`config.mk`:
```
export PLATFORM = asap7
export DESIGN_NAME = note_playback_ctrl
export DESIGN_NICKNAME = d
export VERILOG_FILES = /design/src/rtl/note_ctrl_pkg.sv /design/src/rtl/beat_timer.sv /design/src/rtl/note_playback_ctrl.sv
export SDC_FILE = /design/constraint.sdc
export NUM_CORES = 1
export LEC_CHECK = 0
export ABC_AREA = 1
export BUFFER_PORTS_ARGS = -buffer_cell BUFx2_ASAP7_75t_R
export CAP_MARGIN = 20
export CORE_MARGIN = 1.2
export CORE_UTILIZATION = 44
export CORNER = BC
export CTS_CLUSTER_SIZE = 28
export DETAILED_ROUTE_END_ITERATION = 10
export PLACE_DENSITY = 0.66
export SKIP_CTS_REPAIR_TIMING = 1
export SYNTH_ARGS = -nofsm -noshare
export SYNTH_HDL_FRONTEND = slang
export SYNTH_SLANG_ARGS = --single-unit
```
`constraint.sdc`:
```
# times in ps, capacitances in fF
create_clock -name clk -period 310 [get_ports clk]
set_clock_uncertainty 10 [all_clocks]
set_input_delay 15.5 -clock clk [delete_from_list [all_inputs] [get_ports clk]]
set_output_delay 15.5 -clock clk [all_outputs]
set_load 3 [all_outputs]
```
`src/rtl/note_ctrl_pkg.sv`:
```
// Shared encodings for the note playback sequencer and its beat timer.
package note_ctrl_pkg;

    typedef enum logic [1:0] {
        ST_SETTLE = 2'd0,
        ST_IDLE   = 2'd1,
        ST_PLAY   = 2'd2
    } ctrl_state_t;

    typedef enum logic [1:0] {
        MAN_NONE = 2'd0,
        MAN_NEXT = 2'd1,
        MAN_PREV = 2'd2
    } man_req_t;

    localparam int MIN_BEAT = 2;

endpackage

```
`src/rtl/beat_timer.sv`:
```
// Auto-play beat counter: counts 0..P-1 with P = max(beat_period, MIN_BEAT) sampled live.
module beat_timer
    import note_ctrl_pkg::*;
#(
    parameter int BEAT_W = 24
) (
    input  logic              clk,
    input  logic              rst,
    input  logic              en,
    input  logic              clr,
    input  logic [BEAT_W-1:0] beat_period,
    output logic              wrap
);

    localparam logic [BEAT_W-1:0] MIN_P = BEAT_W'(MIN_BEAT);

    logic [BEAT_W-1:0] beat_cnt_reg;
    logic [BEAT_W-1:0] beat_cnt_next;
    logic [BEAT_W-1:0] last_cnt;

    always_comb begin
        last_cnt      = ((beat_period < MIN_P) ? MIN_P : beat_period) - 1'b1;
        wrap          = en && !clr && (beat_cnt_reg == last_cnt);
        beat_cnt_next = beat_cnt_reg;
        if (clr) begin
            beat_cnt_next = '0;
        end else if (en) begin
            // A count above the last value means the period just shrank: restart without a tick.
            if (beat_cnt_reg >= last_cnt) begin
                beat_cnt_next = '0;
            end else begin
                beat_cnt_next = beat_cnt_reg + 1'b1;
            end
        end
    end

    always_ff @(posedge clk) begin
        if (!rst) begin
            beat_cnt_reg <= '0;
        end else begin
            beat_cnt_reg <= beat_cnt_next;
        end
    end

endmodule

```
`src/rtl/note_playback_ctrl.sv`:
```
// Sequencer merging step buttons, auto-play beats and song selection into
// spaced single-cycle advance/reverse pulses for note_shifter.
module note_playback_ctrl
    import note_ctrl_pkg::*;
#(
    parameter int BEAT_W        = 24,
    parameter int SETTLE_CYCLES = 4,
    parameter int GAP_CYCLES    = 2
) (
    input  logic              clk,
    input  logic              rst,
    input  logic              play_toggle,
    input  logic              btn_next,
    input  logic              btn_prev,
    input  logic [1:0]        song_sel_req,
    input  logic [BEAT_W-1:0] beat_period,
    input  logic              at_song_end,
    input  logic              at_song_start,
    output logic              note_advance,
    output logic              note_reverse,
    output logic [1:0]        song_sel,
    output logic              playing,
    output logic              busy,
    output logic              beat_tick,
    output logic              song_done
);

    // Pulses land GAP_CYCLES apart, but never on adjacent cycles.
    localparam int GAP_LOAD_I = ((GAP_CYCLES < 2) ? 2 : GAP_CYCLES) - 1;
    localparam int GAP_W      = $clog2(GAP_LOAD_I + 1);
    localparam int SETTLE_W   = $clog2(SETTLE_CYCLES + 1);
    localparam logic [GAP_W-1:0]    GAP_LOAD    = GAP_W'(GAP_LOAD_I);
    localparam logic [SETTLE_W-1:0] SETTLE_LOAD = SETTLE_W'(SETTLE_CYCLES - 1);

    ctrl_state_t         state_reg, state_next;
    man_req_t            man_reg, man_next, man_eff;
    logic [SETTLE_W-1:0] settle_cnt_reg, settle_cnt_next;
    logic [GAP_W-1:0]    gap_cnt_reg, gap_cnt_next;
    logic                auto_reg, auto_next, auto_eff;
    logic [1:0]          song_sel_reg, song_sel_next;
    logic                advance_reg, advance_next;
    logic                reverse_reg, reverse_next;
    logic                tick_reg, tick_next;
    logic                done_reg, done_next;

    logic song_change, active, play_start, play_stop;
    logic timer_en, timer_clr, wrap, can_issue;

    beat_timer #(
        .BEAT_W(BEAT_W)
    ) u_beat_timer (
        .clk         (clk),
        .rst         (rst),
        .en          (timer_en),
        .clr         (timer_clr),
        .beat_period (beat_period),
        .wrap        (wrap)
    );

    always_comb begin
        song_change = (song_sel_req != song_sel_reg);
        active      = (state_reg != ST_SETTLE);
        play_start  = (state_reg == ST_IDLE) && play_toggle && !at_song_end;
        play_stop   = (state_reg == ST_PLAY) && play_toggle;
        timer_en    = (state_reg == ST_PLAY);
        timer_clr   = song_change || play_start || play_stop;
        can_issue   = active && (gap_cnt_reg == '0) && !song_change;

        // Same-cycle requests are eligible immediately; simultaneous buttons cancel out.
        man_eff = man_reg;
        if (active && (btn_next ^ btn_prev)) begin
            man_eff = btn_next ? MAN_NEXT : MAN_PREV;
        end
        auto_eff = (auto_reg || wrap) && !play_stop;

        state_next      = state_reg;
        settle_cnt_next = settle_cnt_reg;
        gap_cnt_next    = (gap_cnt_reg != '0) ? gap_cnt_reg - 1'b1 : gap_cnt_reg;
        man_next        = man_eff;
        auto_next       = auto_eff;
        song_sel_next   = song_sel_reg;
        advance_next    = 1'b0;
        reverse_next    = 1'b0;
        tick_next       = wrap;
        done_next       = 1'b0;

        case (state_reg)
            ST_SETTLE: begin
                if (settle_cnt_reg == '0) begin
                    state_next = ST_IDLE;
                end else begin
                    settle_cnt_next = settle_cnt_reg - 1'b1;
                end
            end
            ST_IDLE: begin
                if (play_start) begin
                    state_next = ST_PLAY;
                end
            end
            ST_PLAY: begin
                if (play_stop) begin
                    state_next = ST_IDLE;
                end
            end
            default: state_next = ST_SETTLE;
        endcase

        if (can_issue) begin
            if (man_eff != MAN_NONE) begin
                man_next     = MAN_NONE;
                advance_next = (man_eff == MAN_NEXT) && !at_song_end;
                reverse_next = (man_eff == MAN_PREV) && !at_song_start;
            end else if (auto_eff) begin
                auto_next = 1'b0;
                if (at_song_end) begin
                    state_next = ST_IDLE;
                    done_next  = 1'b1;
                end else begin
                    advance_next = 1'b1;
                end
            end
        end
        if (advance_next || reverse_next) begin
            gap_cnt_next = GAP_LOAD;
        end

        if (song_change) begin
            song_sel_next   = song_sel_req;
            state_next      = ST_SETTLE;
            settle_cnt_next = SETTLE_LOAD;
            man_next        = MAN_NONE;
            auto_next       = 1'b0;
            tick_next       = 1'b0;
        end
    end

    always_ff @(posedge clk) begin
        if (!rst) begin
            state_reg      <= ST_SETTLE;
            settle_cnt_reg <= SETTLE_LOAD;
            gap_cnt_reg    <= '0;
            man_reg        <= MAN_NONE;
            auto_reg       <= 1'b0;
            song_sel_reg   <= 2'd0;
            advance_reg    <= 1'b0;
            reverse_reg    <= 1'b0;
            tick_reg       <= 1'b0;
            done_reg       <= 1'b0;
        end else begin
            state_reg      <= state_next;
            settle_cnt_reg <= settle_cnt_next;
            gap_cnt_reg    <= gap_cnt_next;
            man_reg        <= man_next;
            auto_reg       <= auto_next;
            song_sel_reg   <= song_sel_next;
            advance_reg    <= advance_next;
            reverse_reg    <= reverse_next;
            tick_reg       <= tick_next;
            done_reg       <= done_next;
        end
    end

    assign note_advance = advance_reg;
    assign note_reverse = reverse_reg;
    assign song_sel     = song_sel_reg;
    assign playing      = (state_reg == ST_PLAY);
    assign busy         = (state_reg == ST_SETTLE) || (gap_cnt_reg != '0);
    assign beat_tick    = tick_reg;
    assign song_done    = done_reg;

endmodule

```
* Word-level counts from Yosys, hierarchy flattened
Index checks and enable logic that the tools add are counted.
Storage, ports and cells: register bits 39, logic and storage cells 83
Operators by class: $add $sub $neg 4, order comparisons 2, eq/ne operators 6, muxes and demuxes 25, bitwise operators 6, reductions and logical operators 29
Operators with widths (number):
- 24-bit two-way mux | 2
- 24-bit by 1-bit adder with 24-bit output (second input constant) | 1
- 24-bit equality test | 1
- 24-bit >= comparator | 1
- 24-bit by 2-bit < comparator with 1-bit output (second input constant) | 1
- 24-bit by 1-bit subtractor with 24-bit output (second input constant) | 1
- 2-bit two-way mux | 11
- 1-bit logical AND | 11
- 1-bit two-way mux | 11
- 2-bit one-hot mux with 3 select lines | 1
- 1-bit zero test | 5
- 1-bit logical OR | 5
- 1-bit NOT | 5
- 2-bit by 1-bit equality test with 1-bit output (second input constant) | 2
- 2-bit equality test (second input constant) | 2
- 2-bit nonzero test | 2
- 2-bit OR reduction | 2
- 4-bit OR reduction | 1
- 3-bit zero test | 1
- 3-bit by 1-bit subtractor with 3-bit output (second input constant) | 1
- 2-bit zero test | 1
- 2-bit != test | 1
- 2-bit AND reduction | 1
- 1-bit subtractor (second input constant) | 1
- 1-bit XOR | 1

* Longest topological paths before layout
Gate-level depths: netlist of the first run.
word-level depth 15, depth in mapped cells 19

* By module
Synthesis of the first run repeated with hierarchy kept, for this count alone.
Unflattened totals: cell total of the unflattened synthesis 474, area, all modules 55.564 um^2
Modules (own cells, without submodules):
- beat_timer | instances 1, cells an instance 384, area an instance 43.886 um^2
- note_playback_ctrl | instances 1, cells an instance 90, area an instance 11.679 um^2

* Worst setup path before layout of the first run
No wires, ideal clock.
path type in2reg, start input beat_period[22], end register u_beat_timer.beat_cnt_reg[23], setup time 15.3 ps, data arrival time 291.0 ps, path slack -6.3 ps, cell stages on the path 16, buffers on the path 3, cells stage by stage BUFx3 > NOR2x1 > NAND2x1 > NOR3x1 > AOI21x1 > BUFx12f > NAND3x2 > OAI21x1 > NAND2x1 > XOR2x1 > NAND3x2 > NOR2x2 > NAND3x1 > AOI21x1 > BUFx12f > NOR2x2
Between the ends: cells in the longest elaborated chain, start to end 5
RTL lines:
- start: declaration | RTL line note_playback_ctrl.sv:16 | input logic [BEAT_W-1:0] beat_period,
- 24-bit by 2-bit < comparator with 1-bit output | RTL line beat_timer.sv:22 | last_cnt = ((beat_period < MIN_P) ? MIN_P : beat_period) - 1'b1;
- 24-bit two-way mux (*) | RTL line beat_timer.sv:22
- 24-bit by 1-bit subtractor with 24-bit output (*) | RTL line beat_timer.sv:22
- 24-bit >= comparator (*) | RTL line beat_timer.sv:29 | if (beat_cnt_reg >= last_cnt) begin
- 24-bit two-way mux (*) | RTL line beat_timer.sv:29
- end signal: assignment | RTL line beat_timer.sv:41 | beat_cnt_reg <= beat_cnt_next;
- end: declaration | RTL line beat_timer.sv:17 | logic [BEAT_W-1:0] beat_cnt_reg;
Mark *: on every way between the ends. The rest lies on a longest branch, timed or not. A chain may end at the register's enable or synchronous reset.

* Final worst setup path of the first run
start register u_beat_timer.beat_cnt_reg[1], end register u_beat_timer.beat_cnt_reg[17]
Between the ends: cells in the longest elaborated chain, start to end 2
RTL lines (RTL line):
- 24-bit by 1-bit adder with 24-bit output or 24-bit >= comparator (tied branches) | beat_timer.sv:32, beat_timer.sv:29
- 24-bit two-way mux (*) | beat_timer.sv:29
Marks and branches as above.

==> results of run 1 <==
## kinds of logic (layout without fill, tap and decap cells)
group / count (synthesis) / in the layout
and+or+nand+nor: 270 / 270
AOI/OAI and AO/OA: 101 / 101
buffers and inverters: 101 / 227
DFF: 39 / 39
xor gates and xnor gates: 24 / 24
adders and majority gates: 5 / 5
## area by class of cell
type / instances / area [sq um]
clock buffers: 7 / 0.8602
fillers: 784 / 65.83
inverters: 90 / 4.010
well taps: 88 / 2.566
repair buffers: 130 / 11.04
multi-input cells: 400 / 46.74
flip-flops and latches: 39 / 11.37
## per-layer routing
metal  vias to the layer above  GRT usage [%]
M7                           -              0
M6                           0              0
M5                           0          1.824
M4                          31          1.315
M3                         181          16.79
M2                        2570          16.46
M1                        1983              -
## power breakdown
group | switching, mW | total, mW | internal, mW
logic | 0.0631 | 0.114 | 0.0509
registers | 0.000722 | 0.191 | 0.190
clock network | 0.0617 | 0.130 | 0.0681
total | 0.125 | 0.434 | 0.309
## stage by stage
stage | hold slack [ps] | util [%]
2_1_floorplan | 5.508 | -
3_3_place_gp | 22.14 | 52.41
3_5_place_dp | 22.20 | 52.41
4_1_cts | -24.13 | 53.01
5_1_grt | 1.721 | 53.78
6_report | 1.917 | 53.78
## worst register-to-register path: stages, from the launching register on
cell      delay, ps
DFFHQNx1         46
NOR2x1           14
AND2x2           18
AND5x1           38
AND4x1           37
NAND2x1          17
OR5x1            42
AND2x2           21
OR3x1            23
NOR2x2            8
## Yosys cell counts (all sizes together)
library cell  number
BUF               11
OR4                1
OA21               4
INV               90
NOR3              17
AND3              28
OR3                7
XNOR2              2
OR5                5
AO221              4
AO21              15
OA211              1
AND2              27
AOI211             1
MAJ                5
AND5               1
AND4               3
XOR2              22
AOI21             38
NAND3             33
NOR2              82
DFFHQN            39
NAND2             63
OR2                3
OAI21             38
## worst min path at each step
stage	start	end	slack, ps	depth (start not counted)
2_1_floorplan	rst	song_done$_SDFF_PP0_	6	1
3_5_place_dp	rst	song_done$_SDFF_PP0_	22	2
6_report	rst	song_sel[1]$_SDFFE_PN0P_	2	4
3_3_place_gp	rst	song_done$_SDFF_PP0_	22	2
5_1_grt	rst	song_sel[1]$_SDFFE_PN0P_	2	4
4_1_cts	rst	song_done$_SDFF_PP0_	-24	2
==> impl_summary.md, run 1 <==
Status
The flow ran to the end, and the final reports show no timing, DRC or antenna violations.

Clocking
The clock network latency to the later pin of the worst-skew pair is 42 ps. The TritonCTS clock tree is built. The number of buffers created by CTS is 5.

The deepest level of the CTS H-tree is 2. The worst-case clock buffer depth is 2. Clock-pin slew was measured on the worst setup and hold paths at 17 ps. The tree is rooted in a BUFx4.

The clock drives 39 sinks.

Worst setup path
The slack of the worst reg-to-reg path is 29 ps. The worst reg2reg path startpoint is u_beat_timer.beat_cnt_reg[1]$_SDFFE_PP0P_. The number of cells on the worst reg-to-reg path is 9. Walking the worst path, the cells encountered are NOR2x1, AND2x2, AND5x1, AND4x1, NAND2x1, OR5x1, AND2x2, OR3x1, NOR2x2.

The slowest stage of the critical path is the DFFHQNx1 cell. The worst setup path is launched from a flip-flop. Following the worst setup path forward leads to its endpoint at u_beat_timer.beat_cnt_reg[17]$_SDFFE_PP0P_. The critical path crosses 9 cells after its start point. The arrival time reported for the critical path endpoint is 305 ps. Tracing the worst setup path back leads to its startpoint at u_beat_timer.beat_cnt_reg[1]$_SDFFE_PP0P_. The critical path required time is 334 ps. The maximum fanout count along the critical path is 5. The endpoint identified for the worst register-to-register timing path is u_beat_timer.beat_cnt_reg[17]$_SDFFE_PP0P_. Together, buffers and inverters on the worst path number 0.

The cell that appears most often on the critical path is AND2x2. On the worst path, the slowest cell contributes a delay of 46 ps. The worst setup path is of the flip-flop to flip-flop kind.

The sort of element at the end of the critical path is a flip-flop. Broken down by cell family, the worst path's largest delay share belongs to simple AND/OR/NAND/NOR gates.

Drt
The detailed-route vias per instance is 6.320. The routed length on M4 is 68 microns. After detailed routing, the number of remaining DRC violations is 0. The routed design uses 679 microns of M3 wire. The detailed router put a total of 490 microns of wire on M2. The count of nets left with antenna violations once routing finished came out at 0. The highest metal layer with signal wires is M5.

The first detailed-routing pass took 4 iterations. The final routed wire length divided by cell count is 1.686 microns. The wire length reported by the detailed router is 1271 microns. After the first detailed-routing iteration, the DRC count stood at 45.

The vias after detailed routing is 4765.

Placed design
Buffers placed on the I/O ports in this run total 40. After detailed placement, the total cell area comes to 74.64 sq um. The number of placed instances, taps included, is 732. The post-place setup slack is -8.061 ps. The total half-perimeter wirelength after legalization and detailed placement is 1103 microns. At the end of routability-driven placement, the weighted congestion stood at 0.5716.

Timing
In the post-route analysis, the smallest setup slack over all paths is 29.43 ps. The number of max-slew violations in the final report came to 0. Setup repair after global routing left no endpoint under its margin. The number of setup violations in the final report is 0. The slew at the pin closest to its max-slew limit is 90.04 ps. The final critical delay including setup and external delays is 280.6 ps. After routing, the total negative slack on setup checks comes to 0 ps.

The upper clock frequency limit is 3564 MHz. In the finished design, the share of the clock period the worst path needs comes to 90.51%. The normalized max-slew margin is 71.86%. The total count of hold-check failures in the final report is 0.

GRT
In the global route stage, overall resource usage came out at 7.579%. The first global-routing pass estimated 2094 microns of wire. Entering global routing, the biggest net connects 15 pins. The number of global-route vias before repair is 4666.

The residual overflow from global routing is 0.

Run
Max-cap violations in this run came to 0.

Layout
The post-route cell area is 76.59 sq um. 0 antenna diodes ended up in the layout. In the layout the commonest cells are INVx1, BUFx3, NAND2x1, BUFx2, NOR2x1. The library cell used most frequently in the layout, excluding fill and tap cells, is INVx1.

The signed area change from the synthesized netlist to the final layout is 20.23%. After the last flow step, the layout net total stands at 699. The share of cells above drive strength 1 is 36.49%. The flip-flop count of the largest register, all copies and words added is 24. The number of cells in the finished layout apart from fillers is 754.

Yosys
The main combinational cell family by area after synthesis is simple AND/OR/NAND/NOR gates. The synthesized-area fraction occupied by xor and xnor cells is 6.157%. The total number of yosys warnings is 1. Summing the areas of all fa, ha and maj instances in the mapped netlist gives 1.030% of the synthesized area. The total of flip-flops plus latches after synthesis is 39.

After synthesis, the cell types taking the most area are DFFHQNx1, NAND2x1, NOR2x1. Of the synthesized area, sequential elements account for 17.85%. The area fraction in compound gates after synthesis is 17.99%. The mean instance size in the synthesized netlist is 0.1180 sq um. The area fraction in and, or, nand and nor cells after synthesis is 48.20%. The number of nets produced by synthesis is 573. Counting every instance in the synthesized netlist gives 540. Summed over all instances, the cell type with the most area after synthesis is DFFHQNx1. Of the post-synthesis cell area, the dominant cell type holds 17.85%. The number of unique standard cell types used by synthesis is 37. The post-synthesis instance area is 63.70 sq um.

Die
The height of the chip is 14.43 microns. The die width is 14.43 microns. The floorplan has 44 rows.

The area enclosed by the die boundary is 208.3 sq um. The floorplan step defined a core boundary enclosing 142.4 sq um. The initial standard-cell utilization of the core is 44.73%. The number of top-level design ports is 41.

Power
The total power draw is 0.4344 mW. The maximum vdd drop is 2.290 mV. Power spread over the standard cell area amounts to 5672 mW/mm^2. In this run the static leakage power is 49.89 nW.

Hold path
The path category of the worst min-delay check is input pin to flip-flop.
Power figures use the tool's default switching activity.
==> run 2, diff against run 1 <==
==> constraint.sdc (replaced) <==
# times in ps, capacitances in fF
create_clock -name clk -period 310 [get_ports clk]
set_clock_uncertainty 10 [all_clocks]
set_input_delay 46.5 -clock clk [delete_from_list [all_inputs] [get_ports clk]]
set_output_delay 46.5 -clock clk [all_outputs]
set_load 3 [all_outputs]
==> run 2 against run 1 <==
Sequential power hardly changed. Combinational power is 9.6% higher. Setup slack worse by 19 ps. Core utilization is 2.3 points higher. Largest cell class unchanged. Critical endpoint is now u_beat_timer.beat_cnt_reg[1]$_SDFFE_PP0P_. Cell area is 4.2% higher. Highest routed layer unchanged. Wire length is 2.8% higher. Total power is 2.4% higher. Non-clock buffer count is 17 higher. Global-route usage is 0.15 points higher. Hold slack better by 5.0 ps. Via count is 2.7% higher.
==> impl_summary.md, run 2 (synthesized netlist as in run 1, its figures left out) <==
Hold path
The worst hold path cell count is 2 (was 4). The end point of the most critical hold path is song_done$_SDFF_PP0_ (was song_sel[1]$_SDFFE_PN0P_). The path category of the worst min-delay check was input pin to flip-flop (unchanged). The source of the worst hold timing path is rst (unchanged).

Run
The max-cap check violation count is 0 (unchanged).

Worst setup path
The category of the worst setup path launch point is an input pin (was flip-flop). The worst reg2reg path startpoint is u_beat_timer.beat_cnt_reg[1]$_SDFFE_PP0P_ (unchanged). Critical path cell sequence: BUFx2, NOR2x2, NAND2x2, INVx1, NAND2x1, OAI21x1, BUFx6f, NOR2x2, NAND2x1, XOR2x2, NOR2x1, OAI21x1, NOR2x1, NAND2x1, NAND2x1, NAND3x1, AOI21x1, BUFx6f, NOR3x1 (was NOR2x1, AND2x2, AND5x1, AND4x1, NAND2x1, OR5x1, AND2x2, OR3x1, NOR2x2).

The slack of the worst reg-to-reg path is 29 ps (about the same). The critical path required time is 328 ps (was 334 ps). The delay of the slowest cell on the worst path was 31 ps (was 46 ps). The classification of the worst setup path is input pin to flip-flop (was flip-flop to flip-flop). The sort of element at the end of the critical path is a flip-flop (unchanged). The arrival time reported for the critical path endpoint is 317 ps (was 305 ps). The endpoint of the worst-slack reg-to-reg timing path is u_beat_timer.beat_cnt_reg[17]$_SDFFE_PP0P_ (unchanged).

The cell seen most often among critical-path stages is NAND2x1 (was AND2x2). The cell with the largest stage delay on the worst path was XOR2x2 (was DFFHQNx1). The logic depth of the worst register-to-register path is 9 (unchanged). The maximum fanout count along the critical path is 5 (unchanged).

GRT
The aggregate global-route resource usage is 7.730% (was 7.579%). The first-pass GRT wire length was 2152 microns (was 2094 microns). The pin count of the biggest net entering global routing was 17 (was 15). The number of global-route vias before repair was 4730 (was 4666). The residual overflow from global routing was 0 (unchanged).

Die
The initial standard-cell utilization of the core was 44.73% (unchanged). The height of the chip is 14.43 microns (unchanged). The die width came to 14.43 microns (unchanged). The area enclosed by the die boundary is 208.3 sq um (unchanged).

The row count was 44 (unchanged). The core region area is 142.4 sq um (unchanged). The number of top-level design ports came to 41 (unchanged).

Drt
The detailed-route vias per instance is 6.345 (was 6.320). The remaining antenna violation count is 0 (unchanged). The wire length reported by the detailed router is 1306 microns (was 1271 microns). The final routed wire length divided by cell count is 1.694 microns (was 1.686 microns). The initial DRC count is 45 (unchanged). The routed length on M4 was 70 microns (was 68 microns).

The DRC violation count after routing is 0 (unchanged). The vias after detailed routing is 4892 (was 4765). The routed length on M3 was 684 microns (was 679 microns). The total iterations of the first detailed-routing run was 4 (unchanged). The routed length on M2 was 528 microns (was 490 microns).

Layout
The net count reported at finish was 716 (was 699). The flip-flop count of the largest register, all copies and words added came to 24 (unchanged). Commonest cells after routing, fill and taps aside: BUFx3, INVx1, NAND2x1 (was INVx1, BUFx3, NAND2x1, BUFx2, NOR2x1).

The share of cells above drive strength 1 came to 40.26% (was 36.49%). The post-route cell area is 79.80 sq um (was 76.59 sq um). The signed area change from the synthesized netlist to the final layout is 25.27% (was 20.23%). The most common cell after layout, fill and taps aside is BUFx3 (was INVx1). The post-route core utilization is 56.03% (was 53.78%). The antenna cell count is 0 (unchanged).

Clocking
The clock network latency to the later pin of the worst-skew pair was 42 ps (about the same). The deepest level of the CTS H-tree is 2 (unchanged). The clock-pin slew of the registers on the worst-case setup and hold paths is 17 ps (about the same). The number of buffers created by CTS was 5 (unchanged).

The TritonCTS clock tree was built (unchanged). The worst-case clock buffer depth came to 2 (unchanged). The buffer type at the clock tree root was BUFx4 (unchanged). The TritonCTS sink count is 39 (unchanged).

Status
Run status: finished clean (unchanged).

Power
The switching part of the total came to 28.90% (was 28.88%). The net switching power of the design was 0.1286 mW (was 0.1255 mW). The maximum vdd drop is 3.083 mV (was 2.290 mV). The internal power is 0.3164 mW (was 0.3089 mW). The static leakage power came to 53.94 nW (was 49.89 nW).

The fraction of power consumed by combinational cells was 28.2% (was 26.2%). The total power draw was 0.4450 mW (was 0.4344 mW). The power density over the cells is 5577 mW/mm^2 (was 5672 mW/mm^2). The fraction of power consumed by sequential logic is 42.8% (was 43.9%). The clock share of power is 29.0% (was 29.9%).

Placed design
The total cell area at the placement stage was 77.49 sq um (was 74.64 sq um). The total half-perimeter wirelength after legalization and detailed placement is 1145 microns (was 1103 microns). The post-place setup slack came to -37.24 ps (was -8.061 ps). The global placer's final weighted congestion was 0.5817 (was 0.5716). The count of buffers inserted at the top-level ports was 40 (unchanged).

Timing
The upper clock frequency limit is 3340 MHz (was 3564 MHz). The slew at the pin closest to its max-slew limit is 92.71 ps (was 90.04 ps). The final setup slack of the worst path is 10.60 ps (was 29.43 ps). The worst hold slack is 6.926 ps (was 1.917 ps). The final critical delay including setup and external delays is 299.4 ps (was 280.6 ps). The number of setup violations in the final report is 0 (unchanged). The total count of hold-check failures in the final report came to 0 (unchanged).

The part of the cycle the worst path needs is 96.58% (was 90.51%). The normalized max-slew margin is 71.03% (was 71.86%). The number of max-slew violations in the final report is 0 (unchanged).
==> run 2: changes by cell type in the layout (fill, tap and decap cells not counted) <==
cell	previous run	this run
BUFx2	55	25
BUFx3	67	103
BUFx4f	1	5
BUFx6f	8	15
INVx1	87	84
INVx2	1	3
INVx3	2	3
NAND2x1	55	52
NAND2x2	8	11
NOR2x1	54	45
NOR2x2	28	37
==> run 2: layout make-up <==
cell class | instances | area (sq um)
sequential | 39 | 11.37
timing repair buffer | 147 | 13.49
fill | 761 | 62.62
tap | 88 | 2.566
inverter | 90 | 4.068
clock buffer | 7 | 0.8602
multi-input combinational | 400 | 47.44
==> run 2: metal layers <==
| metal | vias up | share of wire, % | GRT usage (%) |
|---|---|---|---|
| M7 | - | 0 | 0 |
| M1 | 2013 | - | - |
| M2 | 2681 | 40 | 17.51 |
| M3 | 173 | 52 | 17.14 |
| M5 | 0 | 1.7 | 1.177 |
| M4 | 25 | 5.4 | 1.184 |
| M6 | 0 | 0 | 0 |
==> run 2: critical path, delay by kind of cell <==
kind            cells  cell delay [ps]
simple gates       11              119
xor+xnor            1               31
buf+inv             4               66
compound gates      3               48
==> run 2: power by group through the flow <==
stage               Sequential [mW]  Clock (mW)  Combinational, mW
floorplan                     0.197           0             0.0733
global placement              0.198           0              0.118
detailed placement            0.198           0              0.119
CTS                           0.191       0.131              0.119
global route                  0.190       0.136              0.130
finish                        0.191       0.129              0.125
==> run 2: worst max path at each step <==
stage / startpoint / end / slack (ps) / cells after the start
floorplan: beat_period[3] / u_beat_timer.beat_cnt_reg[23]$_SDFFE_PP0P_ / -31 / 16
global route: beat_period[7] / u_beat_timer.beat_cnt_reg[1]$_SDFFE_PP0P_ / -0.1 / 19
global placement: beat_period[3] / u_beat_timer.beat_cnt_reg[0]$_SDFFE_PP0P_ / -33 / 17
CTS: beat_period[2] / u_beat_timer.beat_cnt_reg[1]$_SDFFE_PP0P_ / 4 / 17
detailed placement: beat_period[15] / u_beat_timer.beat_cnt_reg[0]$_SDFFE_PP0P_ / -37 / 17
finish: beat_period[11] / u_beat_timer.beat_cnt_reg[1]$_SDFFE_PP0P_ / 11 / 19
==> run 2: per-stage QoR <==
stage,TNS [ps],cells
2_1_floorplan,-666.2,540
3_3_place_gp,-886.6,757
3_5_place_dp,-984.3,757
4_1_cts,0,764
5_1_grt,-0.1158,771
6_report,0,771
==> run 3, diff against run 2 <==
--- a/config.mk
+++ b/config.mk
@@ -8,12 +8,14 @@
 export ABC_AREA = 1
 export BUFFER_PORTS_ARGS = -buffer_cell BUFx2_ASAP7_75t_R
 export CAP_MARGIN = 20
+export CELL_PAD_IN_SITES_DETAIL_PLACEMENT = 0
+export CELL_PAD_IN_SITES_GLOBAL_PLACEMENT = 1
 export CORE_MARGIN = 1.2
-export CORE_UTILIZATION = 44
+export CORE_UTILIZATION = 43
 export CORNER = BC
 export CTS_CLUSTER_SIZE = 28
 export DETAILED_ROUTE_END_ITERATION = 10
-export PLACE_DENSITY = 0.66
+export PLACE_DENSITY = 0.79
 export SKIP_CTS_REPAIR_TIMING = 1
 export SYNTH_ARGS = -nofsm -noshare
 export SYNTH_HDL_FRONTEND = slang
==> run 3 against run 2 <==
Highest routed layer unchanged. Sequential cell count unchanged. Global-route usage about the same. First-iteration DRC count is 24% higher. Register-to-register slack worse by 2 ps. Clock power about the same. Sequential power is essentially flat. Critical endpoint is now u_beat_timer.beat_cnt_reg[5]$_SDFFE_PP0P_. Sequential share of layout area hardly changed. Hold slack improved by 0.28 ps. Maximum frequency decreased by 1.5%. Total power fell by 0.18%. Die area increased by 1.9%.
==> impl_summary.md, run 3 (synthesized netlist as in run 1, its figures left out) <==
Layout
The net count reported at finish is 717 (was 716). The area of the multi-input gates is 47.44 sq um (unchanged). The flip-flop count of the largest register, all copies and words added came to 24 (unchanged). The most common cell after layout, fill and taps aside is BUFx3 (unchanged). The post-route cell area is 79.68 sq um (was 79.80 sq um). The antenna cell count is 0 (unchanged). The register cell area after layout is 11.37 sq um (unchanged). The number of cells in the finished layout apart from fillers is 773 (was 771).

Commonest cells after routing, fill and taps aside: BUFx3, INVx1, NAND2x1 (unchanged). The share of cells above drive strength 1 is 40.29% (was 40.26%). The signed area change from the synthesized netlist to the final layout is 25.09% (was 25.27%).

The post-route core utilization is 55.45% (was 56.03%). The final-layout fill cell count is 813 (was 761).

Timing
The number of setup violations in the final report is 0 (unchanged). The part of the cycle the worst path needs is 98.00% (was 96.58%). The normalized max-slew margin was 71.34% (was 71.03%). The number of max-slew violations in the final report is 0 (unchanged). The final critical delay including setup and external delays is 303.8 ps (was 299.4 ps). The upper clock frequency limit is 3292 MHz (was 3340 MHz). The slew at the pin closest to its max-slew limit is 91.71 ps (was 92.71 ps). The worst hold slack is 7.204 ps (was 6.926 ps). The total count of hold-check failures in the final report is 0 (unchanged). Setup repair after global routing could not meet its margin everywhere.

GRT
The aggregate global-route resource usage is 7.706% (was 7.730%). The first-pass GRT wire length is 2152 microns (unchanged). The pin count of the biggest net entering global routing was 18 (was 17). The residual overflow from global routing was 0 (unchanged).

The number of global-route vias before repair is 4794 (was 4730).

Clocking
The buffer type at the clock tree root was BUFx4 (unchanged). The clock-pin slew of the registers on the worst-case setup and hold paths is 17 ps (about the same). The TritonCTS clock tree is built (unchanged).

The clock network latency to the later pin of the worst-skew pair is 42 ps (about the same). The deepest level of the CTS H-tree is 2 (unchanged). The TritonCTS sink count is 39 (unchanged). The number of buffers created by CTS is 5 (unchanged). The worst-case clock buffer depth is 2 (unchanged).

Worst setup path
The worst reg2reg path startpoint is u_beat_timer.beat_cnt_reg[2]$_SDFFE_PP0P_ (was u_beat_timer.beat_cnt_reg[1]$_SDFFE_PP0P_). The endpoint of the worst-slack reg-to-reg timing path is u_beat_timer.beat_cnt_reg[17]$_SDFFE_PP0P_ (unchanged). The logic depth of the worst register-to-register path is 9 (unchanged).

The slack of the worst reg-to-reg path was 27 ps (was 29 ps). The maximum fanout count along the critical path came to 6 (was 5). The launch point of the critical path is beat_period[11] (unchanged).

The end point of the critical path is u_beat_timer.beat_cnt_reg[5]$_SDFFE_PP0P_ (was u_beat_timer.beat_cnt_reg[1]$_SDFFE_PP0P_). The arrival time reported for the critical path endpoint is 323 ps (was 317 ps). The category of the worst setup path launch point is an input pin (unchanged). The sort of element at the end of the critical path is a flip-flop (unchanged).

The critical path required time was 329 ps (was 328 ps). The classification of the worst setup path was input pin to flip-flop (unchanged).

Drt
The detailed-route vias per instance was 6.310 (was 6.345). The routed length on M2 was 544 microns (was 528 microns). The initial DRC count is 56 (was 45). The routed length on M4 was 60 microns (was 70 microns). The routed length on M3 is 690 microns (was 684 microns). The remaining antenna violation count is 0 (unchanged).

The wire length reported by the detailed router is 1321 microns (was 1306 microns). The DRC violation count after routing is 0 (unchanged). The total iterations of the first detailed-routing run is 3 (was 4).

The vias after detailed routing is 4878 (was 4892). The final routed wire length divided by cell count is 1.709 microns (was 1.694 microns).

Power
The static leakage power is 53.88 nW (was 53.94 nW). The maximum vdd drop is 1.947 mV (was 3.083 mV). The power density over the cells was 5576 mW/mm^2 (was 5577 mW/mm^2).

Run
The max-cap check violation count is 0 (unchanged).

Die
The area enclosed by the die boundary is 212.3 sq um (was 208.3 sq um). The initial standard-cell utilization of the core is 44.33% (was 44.73%). The row count is 44 (unchanged). The number of top-level design ports is 41 (unchanged). The core region area is 143.7 sq um (was 142.4 sq um).

The height of the chip is 14.57 microns (was 14.43 microns). The die width is 14.57 microns (was 14.43 microns).

Status
Run status: finished clean (unchanged).

Placed design
The total cell area at the placement stage was 76.65 sq um (was 77.49 sq um). The global placer's final weighted congestion is 0.5653 (was 0.5817). The placed instance count is 752 (was 757).

The total half-perimeter wirelength after legalization and detailed placement is 1145 microns (about the same). The count of buffers inserted at the top-level ports is 40 (unchanged).

Hold path
The path category of the worst min-delay check is input pin to flip-flop (unchanged).
[run 3: cell types whose count changed in the layout (fill, tap and decap cells not counted)]
cell,before,now
BUFx12f,0,1
INVx1,84,85
BUFx6f,15,11
INVx2,3,2
BUFx4f,5,1
BUFx3,103,105
BUFx2,25,32
[run 3: how the worst min path moves through the flow]
stage / slack [ps] / end / cells past startpoint / startpoint
4_1_cts: 7 / song_done$_SDFF_PP0_ / 2 / rst
6_report: 7 / song_done$_SDFF_PP0_ / 2 / rst
2_1_floorplan: 27 / settle_cnt_reg[1]$_SDFFE_PP1P_ / 1 / settle_cnt_reg[2]$_SDFFE_PP0P_
5_1_grt: 6 / song_done$_SDFF_PP0_ / 2 / rst
3_3_place_gp: 29 / settle_cnt_reg[1]$_SDFFE_PP1P_ / 1 / settle_cnt_reg[2]$_SDFFE_PP0P_
3_5_place_dp: 29 / settle_cnt_reg[1]$_SDFFE_PP1P_ / 1 / settle_cnt_reg[2]$_SDFFE_PP0P_
[run 3: report_power, final]
group | total, mW | internal [mW] | switching [mW]
Sequential | 0.191 | 0.190 | 0.000755
Combinational | 0.123 | 0.0568 | 0.0664
Clock | 0.130 | 0.0686 | 0.0619
Total | 0.444 | 0.315 | 0.129
[run 3: metrics by stage]
stage          worst slack, ps  TNS [ps]  total power [mW]
6_report                 6.193         0            0.4443
3_3_place_gp            -38.67     -1039            0.3110
2_1_floorplan           -30.75    -666.2            0.2708
4_1_cts                  1.197         0            0.4375
3_5_place_dp            -43.04     -1114            0.3121
5_1_grt                 -2.652    -15.12            0.4552
[run 3: cell type report]
cell class              count  area share, %
well taps                  88          3.220
multi-input cells         400          59.54
flip-flops and latches     39          14.27
inverters                  90          5.087
clock buffers               8          1.116
repair buffers            148          16.76
[run 3: worst max-delay path: stages]
cell and delay [ps]:
BUFx2 14, NOR2x2 11, NAND2x2 9, NOR3x1 14, AOI21x1 21, BUFx6f 23, NAND3x2 24, XOR2x1 23
NAND2x1 11, NAND2x1 14, NOR2x1 14, NAND2x2 13, NOR2x2 12, NAND3x1 13, AOI21x1 21, BUFx6f 22
NOR3x1 9
[run 3: layer usage]
layer / global-route usage (%) / vias to the layer above / share of wire [%]
M5: 1.302 / 0 / 2.0
M2: 17.65 / 2678 / 41
M1: - / 2016 / -
M3: 16.83 / 159 / 52
M6: 0 / 0 / 0
M7: 0 / - / 0
M4: 1.099 / 25 / 4.5
